## src/rtl/approx_adder_arbiter.sv

```systemverilog
// Round-robin arbiter in front of one shared SIZE-bit approximate ripple-carry adder, with a one-entry result buffer.
// An approximated bit computes sum=a^b and carry=a&b and ignores its carry-in. APPROX_LVL_CLAMP_EN limits the level to MAX_APPROX.
module approx_adder_arbiter #(
  parameter int SIZE       = 8,
  parameter int NREQ       = 4,
  parameter int LVLW       = $clog2(SIZE+1),
  parameter int MAX_APPROX = SIZE/2
) (
  input  logic                     clk,
  input  logic                     rst,
  input  logic [NREQ-1:0]          req_valid,
  output logic [NREQ-1:0]          req_ready,
  input  logic [NREQ*SIZE-1:0]     req_a,
  input  logic [NREQ*SIZE-1:0]     req_b,
  input  logic [NREQ-1:0]          req_cin,
  input  logic [NREQ*LVLW-1:0]     req_lvl,
  output logic                     res_valid,
  input  logic                     res_ready,
  output logic [SIZE:0]            res_sum,
  output logic                     res_cout,
  output logic [$clog2(NREQ)-1:0]  res_id,
  output logic [LVLW-1:0]          res_lvl
);

  localparam int IDW = $clog2(NREQ);
`ifdef APPROX_LVL_CLAMP_EN
  localparam logic [LVLW-1:0] LVL_LIM = LVLW'((MAX_APPROX < SIZE) ? MAX_APPROX : SIZE);
`else
  localparam logic [LVLW-1:0] LVL_LIM = LVLW'(SIZE);
`endif

  logic             res_valid_r;
  logic [SIZE:0]    res_sum_r;
  logic             res_cout_r;
  logic [IDW-1:0]   res_id_r;
  logic [LVLW-1:0]  res_lvl_r;
  logic [IDW-1:0]   rr_ptr_r;

  logic             can_accept_s;
  logic             gnt_found_s;
  logic [IDW-1:0]   gnt_idx_s;
  logic [NREQ-1:0]  req_ready_s;
  logic             xfer_s;
  logic [SIZE-1:0]  op_a_s;
  logic [SIZE-1:0]  op_b_s;
  logic             op_cin_s;
  logic [LVLW-1:0]  lvl_raw_s;
  logic [LVLW-1:0]  lvl_eff_s;
  logic [SIZE-1:0]  approx_en_s;
  logic [SIZE:0]    carry_s;
  logic [SIZE:0]    sum_s;

  // Round-robin search starting at rr_ptr, one-hot grant only when the buffer can take a result
  always_comb begin
    can_accept_s = !res_valid_r || res_ready;
    gnt_found_s  = 1'b0;
    gnt_idx_s    = '0;
    for (int i = 0; i < NREQ; i++) begin
      if (!gnt_found_s && req_valid[(int'(rr_ptr_r) + i) % NREQ]) begin
        gnt_found_s = 1'b1;
        gnt_idx_s   = IDW'((int'(rr_ptr_r) + i) % NREQ);
      end else begin
        gnt_found_s = gnt_found_s;
      end
    end
    if (rst || !can_accept_s || !gnt_found_s) begin
      req_ready_s = '0;
    end else begin
      req_ready_s = {{(NREQ-1){1'b0}}, 1'b1} << gnt_idx_s;
    end
  end

  assign req_ready = req_ready_s;
  assign xfer_s    = |(req_valid & req_ready_s);

  // Granted operand mux, level saturation and the approximate ripple-carry chain
  always_comb begin
    op_a_s    = req_a[int'(gnt_idx_s)*SIZE +: SIZE];
    op_b_s    = req_b[int'(gnt_idx_s)*SIZE +: SIZE];
    op_cin_s  = req_cin[gnt_idx_s];
    lvl_raw_s = req_lvl[int'(gnt_idx_s)*LVLW +: LVLW];
    if (lvl_raw_s > LVL_LIM) begin
      lvl_eff_s = LVL_LIM;
    end else begin
      lvl_eff_s = lvl_raw_s;
    end
    carry_s    = '0;
    sum_s      = '0;
    carry_s[0] = op_cin_s;
    for (int i = 0; i < SIZE; i++) begin
      approx_en_s[i] = (int'(lvl_eff_s) > i);
      if (approx_en_s[i]) begin
        sum_s[i]     = op_a_s[i] ^ op_b_s[i];
        carry_s[i+1] = op_a_s[i] & op_b_s[i];
      end else begin
        sum_s[i]     = op_a_s[i] ^ op_b_s[i] ^ carry_s[i];
        carry_s[i+1] = (op_a_s[i] & op_b_s[i]) | (carry_s[i] & (op_a_s[i] ^ op_b_s[i]));
      end
    end
    // Sign bit of sext(a)+sext(b): the extension bits repeat the MSBs and absorb the MSB carry-out
    sum_s[SIZE] = op_a_s[SIZE-1] ^ op_b_s[SIZE-1] ^ carry_s[SIZE];
  end

  // Result buffer and round-robin pointer; a drain and a new load may share one edge
  always_ff @(posedge clk or posedge rst) begin
    if (rst) begin
      res_valid_r <= 1'b0;
      res_sum_r   <= '0;
      res_cout_r  <= 1'b0;
      res_id_r    <= '0;
      res_lvl_r   <= '0;
      rr_ptr_r    <= '0;
    end else if (xfer_s) begin
      res_valid_r <= 1'b1;
      res_sum_r   <= sum_s;
      res_cout_r  <= carry_s[SIZE];
      res_id_r    <= gnt_idx_s;
      res_lvl_r   <= lvl_eff_s;
      rr_ptr_r    <= (gnt_idx_s == IDW'(NREQ-1)) ? '0 : gnt_idx_s + IDW'(1);
    end else if (res_ready) begin
      res_valid_r <= 1'b0;
    end else begin
      res_valid_r <= res_valid_r;
    end
  end

  assign res_valid = res_valid_r;
  assign res_sum   = res_sum_r;
  assign res_cout  = res_cout_r;
  assign res_id    = res_id_r;
  assign res_lvl   = res_lvl_r;

endmodule

```

## config.mk

```make
export PLATFORM = asap7
export DESIGN_NAME = approx_adder_arbiter
export DESIGN_NICKNAME = d
export VERILOG_FILES = /design/src/rtl/approx_adder_arbiter.sv
export SDC_FILE = /design/constraint.sdc
export NUM_CORES = 1
export LEC_CHECK = 0
export BUFFER_PORTS_ARGS = -buffer_cell BUFx2_ASAP7_75t_R
export CORE_ASPECT_RATIO = 1.75
export CORE_MARGIN = 2.5
export CORE_UTILIZATION = 50
export CORNER = TC
export CTS_CLUSTER_DIAMETER = 8
export CTS_CLUSTER_SIZE = 24
export DETAILED_ROUTE_END_ITERATION = 16
export PLACE_DENSITY = 0.91
export SYNTH_ARGS = -nofsm -noshare
export SYNTH_HDL_FRONTEND = slang
export SYNTH_SLANG_ARGS = --single-unit
```

## constraint.sdc

```tcl
# times in ps, capacitances in fF
create_clock -name clk -period 1100 [get_ports clk]
set_input_delay 220 -clock clk [delete_from_list [all_inputs] [get_ports clk]]
set_output_delay 220 -clock clk [all_outputs]
set_load 1 [all_outputs]
```

[Yosys cells after proc, flatten, opt, wreduce, memory -nomap -nowiden]
Cells that the tools add are included.
Cells by class
  reduce and logical (&&, ||, !) cells: 17
  multiplexer cells: 42
  order comparisons: 14
  shifts and indexed selects: 4
  $add $sub $neg: 4
  eq/ne operators: 1
  bitwise gates (word level): 45
Operators by type and width (number)
  $shiftx A32 B6 Y8: 2
  $mux W1: 30
  $xor A1 B1 Y1: 17
  $and A1 B1 Y1: 16
  $gt A4 B3 Y1 const B: 4
  $shiftx A16 B5 Y4: 1
  $lt A3 B4 Y1 const B: 3
  $bmux W1 S2: 5
  $mux W2: 5
  $gt A4 B1 Y1 const B: 2
  $gt A4 B2 Y1 const B: 2
  $mux W4: 2
  $or A1 B1 Y1: 8
  $logic_not A1 Y1: 6
  $lt A2 B3 Y1 const B: 2
  $reduce_or A2 Y1: 3
  $add A2 B1 Y2 const B: 2
  $add A2 B2 Y2 const B: 2
  $and A4 B4 Y4: 1
  $gt A4 B4 Y1 const B: 1
  $reduce_or A4 Y1: 1
  $shl A1 B2 Y4 const A: 1
  $and A1 B1 Y1 const A: 3
  $logic_and A1 B1 Y1: 3
  other kinds (3): 5
Storage, ports and cells
  output and inout bits: 21
  word-level logic and storage cells: 133
  bits of input ports: 91
  register bits: 19

[Depth between registers and ports, before layout]
Gate-level depths: netlist (run 1).
  word-level depth: 41
  mapped depth: 28
  mapped depth without buffers: 26

[Worst setup path before layout (run 1)]
Ideal clock, no wire load.
  path type: input port to flip-flop
  start: input req_valid[3]
  end: register res_sum_r[7], in the netlist res_sum[7]
  path buffers: 3
  path slack: 217.7 ps
  setup time: 18.8 ps
  arrival time: 863.4 ps
  cell stages on the path: 28
  path through: INVx2 -> AO22x1 -> BUFx3 -> OAI21x1 -> BUFx2 -> BUFx2 -> OR2x2 -> OAI21x1 -> AO21x1 -> FAx1 -> OA21x2 -> AND3x1 -> FAx1 -> INVx1 -> OA211x2 -> FAx1 -> INVx1 -> AO32x1 -> NAND3x1 -> AO21x1 -> AND2x2 -> AO221x1 -> FAx1 -> AND2x2 -> INVx1 -> FAx1 -> OR2x2 -> OA21x2
On the way
  word-level cells in the longest chain between the ends: 37
  elaborated cells on any way between the ends: 84
  classes of those cells: order compare (9); shift (4); mux (31); bitwise (31); reduce/logical (9)
Ends and longest elaborated chain
  start, declared: RTL line 11  | input logic [NREQ-1:0] req_valid,
  $bmux W1 S2: RTL line 59  | if (!gnt_found_s && req_valid[(int'(rr_ptr_r) + i) % NREQ]) begin
  $mux W1 (not written as such): RTL line 59
  $mux W1: RTL line 59
  $logic_not A1 Y1: RTL line 59
  $logic_and A1 B1 Y1: RTL line 59
  $mux W1: RTL line 59
  $logic_not A1 Y1: RTL line 59
  $logic_and A1 B1 Y1: RTL line 59
  [... 22 more ...]
  $or A1 B1 Y1: RTL line 97  | carry_s[i+1] = (op_a_s[i] & op_b_s[i]) | (carry_s[i] & (op_a_s[i] ^ op_b_s[i]));
  $mux W1: RTL line 92  | if (approx_en_s[i]) begin
  $and A1 B1 Y1: RTL line 97
  $or A1 B1 Y1: RTL line 97
  $mux W1: RTL line 92
  $xor A1 B1 Y1: RTL line 96  | sum_s[i] = op_a_s[i] ^ op_b_s[i] ^ carry_s[i];
  $mux W1 *: RTL line 92
  via sum_s[7]: RTL line 51  | logic [SIZE:0] sum_s;
  end signal, assigned: RTL line 115  | res_sum_r <= sum_s;
  end, declared: RTL line 33  | logic [SIZE:0] res_sum_r;
Mark *: on every way through the listed nets, which the timed path passes. The rest lies on a longest branch. The select of a mux whose other input is x is not followed.
A chain may end at the register's enable or synchronous reset.

[Worst setup path after layout (run 1)]
Same ends and word-level chain as after synthesis.

==> impl_metrics.tcl, run 1 <==
set metrics [dict create \
    status "finished, final reports clean" \
    syn_to_final_growth_pct 30.0 \
    post_drt_via_cell_ratio 6.12 \
    initial_core_util_pct 52.2 \
    setup.worst_path.start "req_valid[3]" \
    postCtsResizedCells 0 \
    clock-root-buffer "BUFx2_ASAP7_75t_R" \
    clock_tree.buffer_depth 2 \
    fin_area_um2 44.0 \
    drv_slew 0 \
    synth_common_cells "37 x AND2x2_ASAP7_75t_R, 32 x AO21x1_ASAP7_75t_R, 31 x INVx1_ASAP7_75t_R" \
    floorplan.io_pins 112 \
    placement_rows 39 \
    postCtsSetupBuffers 0 \
    route.m4.wl_um 118 \
    cp_data_required_time_ps 1127 \
    finalCriticalPeriod_ps 927 \
    io_buffers 111 \
    biggest_area_contributors_in_the_synthesized_netlist "DFFASRHQNx1_ASAP7_75t_R 21%, AND2x2_ASAP7_75t_R 9.6%, AO21x1_ASAP7_75t_R 8.3%" \
    netlist_area_um2 33.8 \
    transition_time_of_the_tightest_slew_check_pin_ps 190 \
    detailroute.via_count 2944 \
    layout_worst_path_cycle_share_pct 84.3 \
    hold_viol_final 0 \
    cp-end-kind "flop" \
    worst_hold_startpoint "res_lvl[2]$_DFFE_PP0P_" \
    antenna_cells_inserted 0 \
    cts_tree "built" \
    m3_wirelength_um 446 \
    postSynthCellCount 285 \
    grt_setup_unrepaired "no" \
    via_count_of_the_first_global_routing_pass 3010 \
    yosys.area.top_type "DFFASRHQNx1_ASAP7_75t_R" \
    fin_nets 501 \
    ys_seq_elements 19 \
    cts_num_sinks 19 \
    detail_route.wirelength.m2_um 234 \
    globalRoute.totalOverflow 0 \
    r2r-start "rr_ptr_r[1]$_DFFE_PP0P_" \
    gp_congestion 0.520 \
    ys_types 35 \
    clock_power_share_pct 4.0 \
    achievable-frequency_mhz 1080 \
    ff_latch_area_um2 7.20 \
    fin_skew_ps 4.65 \
    first_pass_grt_wire_length_um 1420 \
    initialDrtViolationCount 75 \
    yosys.cell_count.top_type "AND2x2_ASAP7_75t_R" \
    drt-wirelength-per-cell_um 1.95 \
    clkLatencyLatePin_ps 45 \
    drcViolationCount 0 \
    hp-class "reg -> reg" \
    ir_worst_vdd_uv 1010 \
    groute.usage.overall_pct 6.23 \
    max-cap-violations 0 \
    crit_path_frequent_cell "FAx1_ASAP7_75t_R" \
    floorplan.core_area_um2 64.8 \
    synth-main-ff-cell "DFFASRHQNx1_ASAP7_75t_R" \
    dpl_cell_area_um2 43.7 \
    cts.reportedPaths.clkPinSlew_ps 31 \
    critPathMaxFanout 22 \
    largest_net_degree_at_the_start_of_global_routing 27 \
    place_hpwl_um 858 \
    die_width_um 11.2 \
    asyncSetResetFlopFracSynth_pct 100 \
    multi_input_area_um2 23.5 \
    intPower_mw 0.134 \
    ant_nets 0 \
    maximum_level_of_the_cts_h_tree 1 \
    totalNegativeSetupSlack_ps 0 \
    seq_power_share_pct 16.2 \
    power.share.switching_pct 43.5 \
    worst-endpoint-arrival_ps 954 \
    critical-path-slowest-cell "OAI21x1_ASAP7_75t_R" \
    die_area_um2 178 \
    combPwrFrac_pct 79.8 \
    synth-seq-area-share_pct 21.3 \
    cp_slowest_stage_delay_ps 70 \
    power.static_leakage_nw 30.8 \
    totalWireLength_um 939 \
    area_share_of_the_leading_cell_type_in_the_synthesized_netlist_pct 21.3 \
    drt_pass1_iterations 3 \
    setup_viol_count_final 0 \
    critPathLaunchType "input port" \
    num-fill-cells 385 \
    syn_avg_cell_area_um2 0.119 \
    power-per-cell-area_nw_per_um2 5390 \
    yosysWarnings 1 \
    cts_made_buffers 3 \
    final_layout_size_suffix_gt1_share_pct 54.8 \
    timing_worst_setup_path_type "in -> reg" \
    die_height_um 15.9 \
    ctsHoldBuffers 0 \
    p_switching_mw 0.103 \
    slew_headroom_pct 40.7 \
]
## power by group through the flow
stage	sequential [mW]	combinational (mW)	clock (mW)
finish	0.0384	0.189	0.00950
global route	0.0389	0.199	0.0101
CTS	0.0385	0.190	0.00959
detailed placement	0.0392	0.190	0
global placement	0.0390	0.187	0
floorplan	0.0385	0.167	0
## logic make-up after synthesis
| family | count (synthesis) | share of synthesized area (%) |
|---|---|---|
| other cells | 1 | 0.129 |
| simple gates | 92 | 24.4 |
| buf+inv | 51 | 8.97 |
| xor+xnor | 7 | 3.36 |
| compound gates | 109 | 38.2 |
| fa+ha+maj | 6 | 3.62 |
| flops | 19 | 21.3 |
## metrics by stage
| step | total power [mW] | hold slack, ps | util, % | setup slack [ps] | cells |
|---|---|---|---|---|---|
| CTS | 0.238 | 56.5 | 67.8 | 175 | 481 |
| finish | 0.237 | 56.6 | 67.8 | 173 | 481 |
| global route | 0.248 | 57.1 | 67.8 | 142 | 481 |
| detailed placement | 0.229 | 58.2 | 67.4 | 128 | 477 |
| global placement | 0.226 | 56.8 | 67.4 | 143 | 477 |
| floorplan | 0.205 | 54.8 | - | 218 | 303 |
## path summary, 6_finish.rpt
check                                          to  cells after the start  slack, ps
setup / recovery           res_sum[7]$_DFFE_PP0P_                     27        173
min in group asynchronous   res_id[0]$_DFFE_PP0P_                      2        205
hold / removal             res_lvl[2]$_DFFE_PP0P_                      1         57
hold reg to reg            res_lvl[2]$_DFFE_PP0P_                      1         57
max in group asynchronous  res_sum[1]$_DFFE_PP0P_                      2        861
setup reg to reg           res_sum[7]$_DFFE_PP0P_                     25        289
## flip-flops by register name (all words and copies together) (netlist names)
signal / count
res_cout: 1
res_id: 2
res_lvl: 4
res_sum: 9
res_valid: 1
rr_ptr_r: 2
## per-layer routing
metal,vias to the layer above,share of wire [%],track usage (%)
M1,1184,-,-
M5,0,15,5.32
M4,84,13,3.67
M2,1497,25,8.91
M3,179,47,12.8
M7,-,0,0
M6,0,0,0
## cell type report
cell class              instances  area share [%]
clock buffers                   4           0.663
inverters                      33            3.35
multi-input cells             214            53.5
flip-flops and latches         19            16.4
well taps                      78            5.17
tie cells                      19            1.89
repair buffers                114            19.0
## worst max-delay path: cells and delay by family
kind	cells	cell delay (ps)
compound gates	10	351
fa+ha+maj	5	113
buf+inv	6	128
simple gates	6	135
## cells in the final DEF (no fill, tap or decap), types with 10 or more instances in the layout
master | synthesis | final
NAND2x1_ASAP7_75t_R | 21 | 21
OR2x2_ASAP7_75t_R | 10 | 10
OA21x2_ASAP7_75t_R | 20 | 20
TIEHIx1_ASAP7_75t_R | 1 | 19
OA211x2_ASAP7_75t_R | 16 | 16
AO21x1_ASAP7_75t_R | 32 | 32
BUFx2_ASAP7_75t_R | 11 | 115
INVx1_ASAP7_75t_R | 31 | 31
DFFASRHQNx1_ASAP7_75t_R | 19 | 19
OAI21x1_ASAP7_75t_R | 13 | 13
AND2x2_ASAP7_75t_R | 37 | 37
OR3x1_ASAP7_75t_R | 10 | 10
Power figures use the tool's default switching activity.
==> inputs of run 2 (changes only) <==
clock period = 895 ps   (was 1100 ps; I/O delays follow)
==> impl_metrics.tcl, run 2 (same netlist as run 1, synthesis figures left out) <==
set metrics [dict create \
    status "finished, final reports clean" \
    globalRoute.totalOverflow 0 \
    layout_commonest_cell "BUFx2_ASAP7_75t_R" \
    placement_rows 39 \
    first_pass_grt_wire_length_um 1460 \
    maximum_level_of_the_cts_h_tree 1 \
    floorplan.core_area_um2 64.8 \
    fin_skew_ps 4.34 \
    worst-endpoint-arrival_ps 872 \
    ant_nets 0 \
    cts_num_sinks 19 \
    post_drt_via_cell_ratio 6.22 \
    syn_to_final_growth_pct 32.6 \
    drt-wirelength-per-cell_um 1.95 \
    antenna_cells_inserted 0 \
    route.m4.wl_um 135 \
    dpl_cell_area_um2 44.4 \
    setup_viol_count_final 0 \
    achievable-frequency_mhz 1190 \
    detailroute.via_count 3040 \
    postLayoutSetupSlackWorst_ps 52.0 \
    totalNegativeSetupSlack_ps 0 \
    fin_nets 509 \
    hold_viol_final 0 \
    crit_path_frequent_cell "FAx1_ASAP7_75t_R" \
    fin_area_um2 44.9 \
    largest_net_degree_at_the_start_of_global_routing 25 \
    detailedPlace.worstSlack_ps 3.49 \
    critPathLaunchType "input port" \
    drt_pass1_iterations 3 \
    clock-root-buffer "BUFx2_ASAP7_75t_R" \
    totalWireLength_um 952 \
    drv_slew 0 \
    timing_worst_setup_path_type "in -> reg" \
    io_buffers 111 \
    grt_setup_unrepaired "no" \
    critPathMaxFanout 17 \
    ir_worst_vdd_uv 1320 \
    drcViolationCount 0 \
    critical_path.n_buffers_inverters 6 \
    gp_congestion 0.526 \
    die_area_um2 178 \
    die_height_um 15.9 \
    initial_core_util_pct 52.2 \
    via_count_of_the_first_global_routing_pass 3052 \
    die_width_um 11.2 \
    floorplan.io_pins 112 \
    postCtsSetupBuffers 0 \
    largest_reg_flops 9 \
    m3_wirelength_um 434 \
    initialDrtViolationCount 94 \
    clkLatencyLatePin_ps 46 \
    cts_tree "built" \
    num-fill-cells 377 \
    groute.usage.overall_pct 6.35 \
    cts_made_buffers 3 \
    critical-path-slowest-cell "OAI21x1_ASAP7_75t_R" \
    power-per-cell-area_nw_per_um2 6730 \
    power.static_leakage_nw 32.0 \
    critical-path-top-delay-family "compound AO/OA/AOI/OAI gates" \
    transition_time_of_the_tightest_slew_check_pin_ps 162 \
    cp_slowest_stage_delay_ps 67 \
    detail_route.wirelength.m2_um 230 \
    layout_worst_path_cycle_share_pct 94.2 \
    layout_common_cells "114 x BUFx2_ASAP7_75t_R, 37 x AND2x2_ASAP7_75t_R, 32 x AO21x1_ASAP7_75t_R, 31 x INVx1_ASAP7_75t_R, 21 x NAND2x1_ASAP7_75t_R" \
    finalCriticalPeriod_ps 843 \
    utilization_pct 69.2 \
    ctsHoldBuffers 0 \
    clock_tree.buffer_depth 2 \
    cp_data_required_time_ps 924 \
    place_hpwl_um 867 \
    hp-class "reg -> reg" \
    postCtsResizedCells 0 \
    final_layout_size_suffix_gt1_share_pct 55.7 \
    cp-end-kind "flop" \
    cts.reportedPaths.clkPinSlew_ps 33 \
    slew_headroom_pct 49.3 \
    max-cap-violations 0 \
]
run 2: cell types whose count changed in the layout (fill, tap and decap cells not counted), sizes merged:
cell	before	now
BUF	118	126
run 2: path summary, 6_finish.rpt:
path / start / endpoint / slack, ps / cells after the start
worst max register to register: rr_ptr_r[1]$_DFFE_PP0P_ / res_sum[7]$_DFFE_PP0P_ / 119 / 27
max in group asynchronous: rst / res_cout$_DFFE_PP0P_ / 697 / 2
worst max-delay path: req_valid[3] / res_sum[7]$_DFFE_PP0P_ / 52 / 27
worst min register to register: res_lvl[2]$_DFFE_PP0P_ / res_lvl[2]$_DFFE_PP0P_ / 55 / 1
worst min-delay path: res_lvl[2]$_DFFE_PP0P_ / res_lvl[2]$_DFFE_PP0P_ / 55 / 1
min in group asynchronous: rst / res_id[1]$_DFFE_PP0P_ / 164 / 2
run 2: layout make-up:
| type | count | area [µm²] | share of cell area [%] |
|---|---|---|---|
| multi-input cells | 214 | 23.5 | 52.5 |
| repair buffers | 122 | 9.11 | 20.3 |
| flip-flops and latches | 19 | 7.20 | 16.1 |
| well taps | 78 | 2.27 | 5.07 |
| inverters | 33 | 1.47 | 3.28 |
| tie cells | 19 | 0.831 | 1.85 |
| clock buffers | 4 | 0.423 | 0.942 |
run 2: worst reg2reg max path, delay by kind of cell, from the launching register on:
kind | cells | stage delay [ps]
buffers and inverters | 6 | 124
AOI/OAI and AO/OA | 11 | 316
DFF | 1 | 84
adders and majority gates | 5 | 116
and+or+nand+nor | 5 | 119
run 2: per-layer routing:
| layer | GRT usage, % | share of wire (%) |
|---|---|---|
| M3 | 12.6 | 46 |
| M4 | 4.01 | 14 |
| M5 | 5.76 | 16 |
| M7 | 0 | 0 |
| M2 | 9.08 | 24 |
| M6 | 0 | 0 |
run 2: power by group:
part           switching, mW  internal [mW]
clock network        0.00766        0.00813
registers            0.00590         0.0413
logic                  0.115          0.124
total                  0.129          0.173
run 2: metrics by stage:
step / power (mW) / std cells / hold slack [ps]
final: 0.302 / 489 / 55.0
after global routing: 0.317 / 489 / 57.5
after CTS: 0.304 / 489 / 55.4
after detailed placement: 0.289 / 485 / 57.5
after global placement: 0.284 / 485 / 56.9
after floorplan: 0.252 / 303 / 54.8
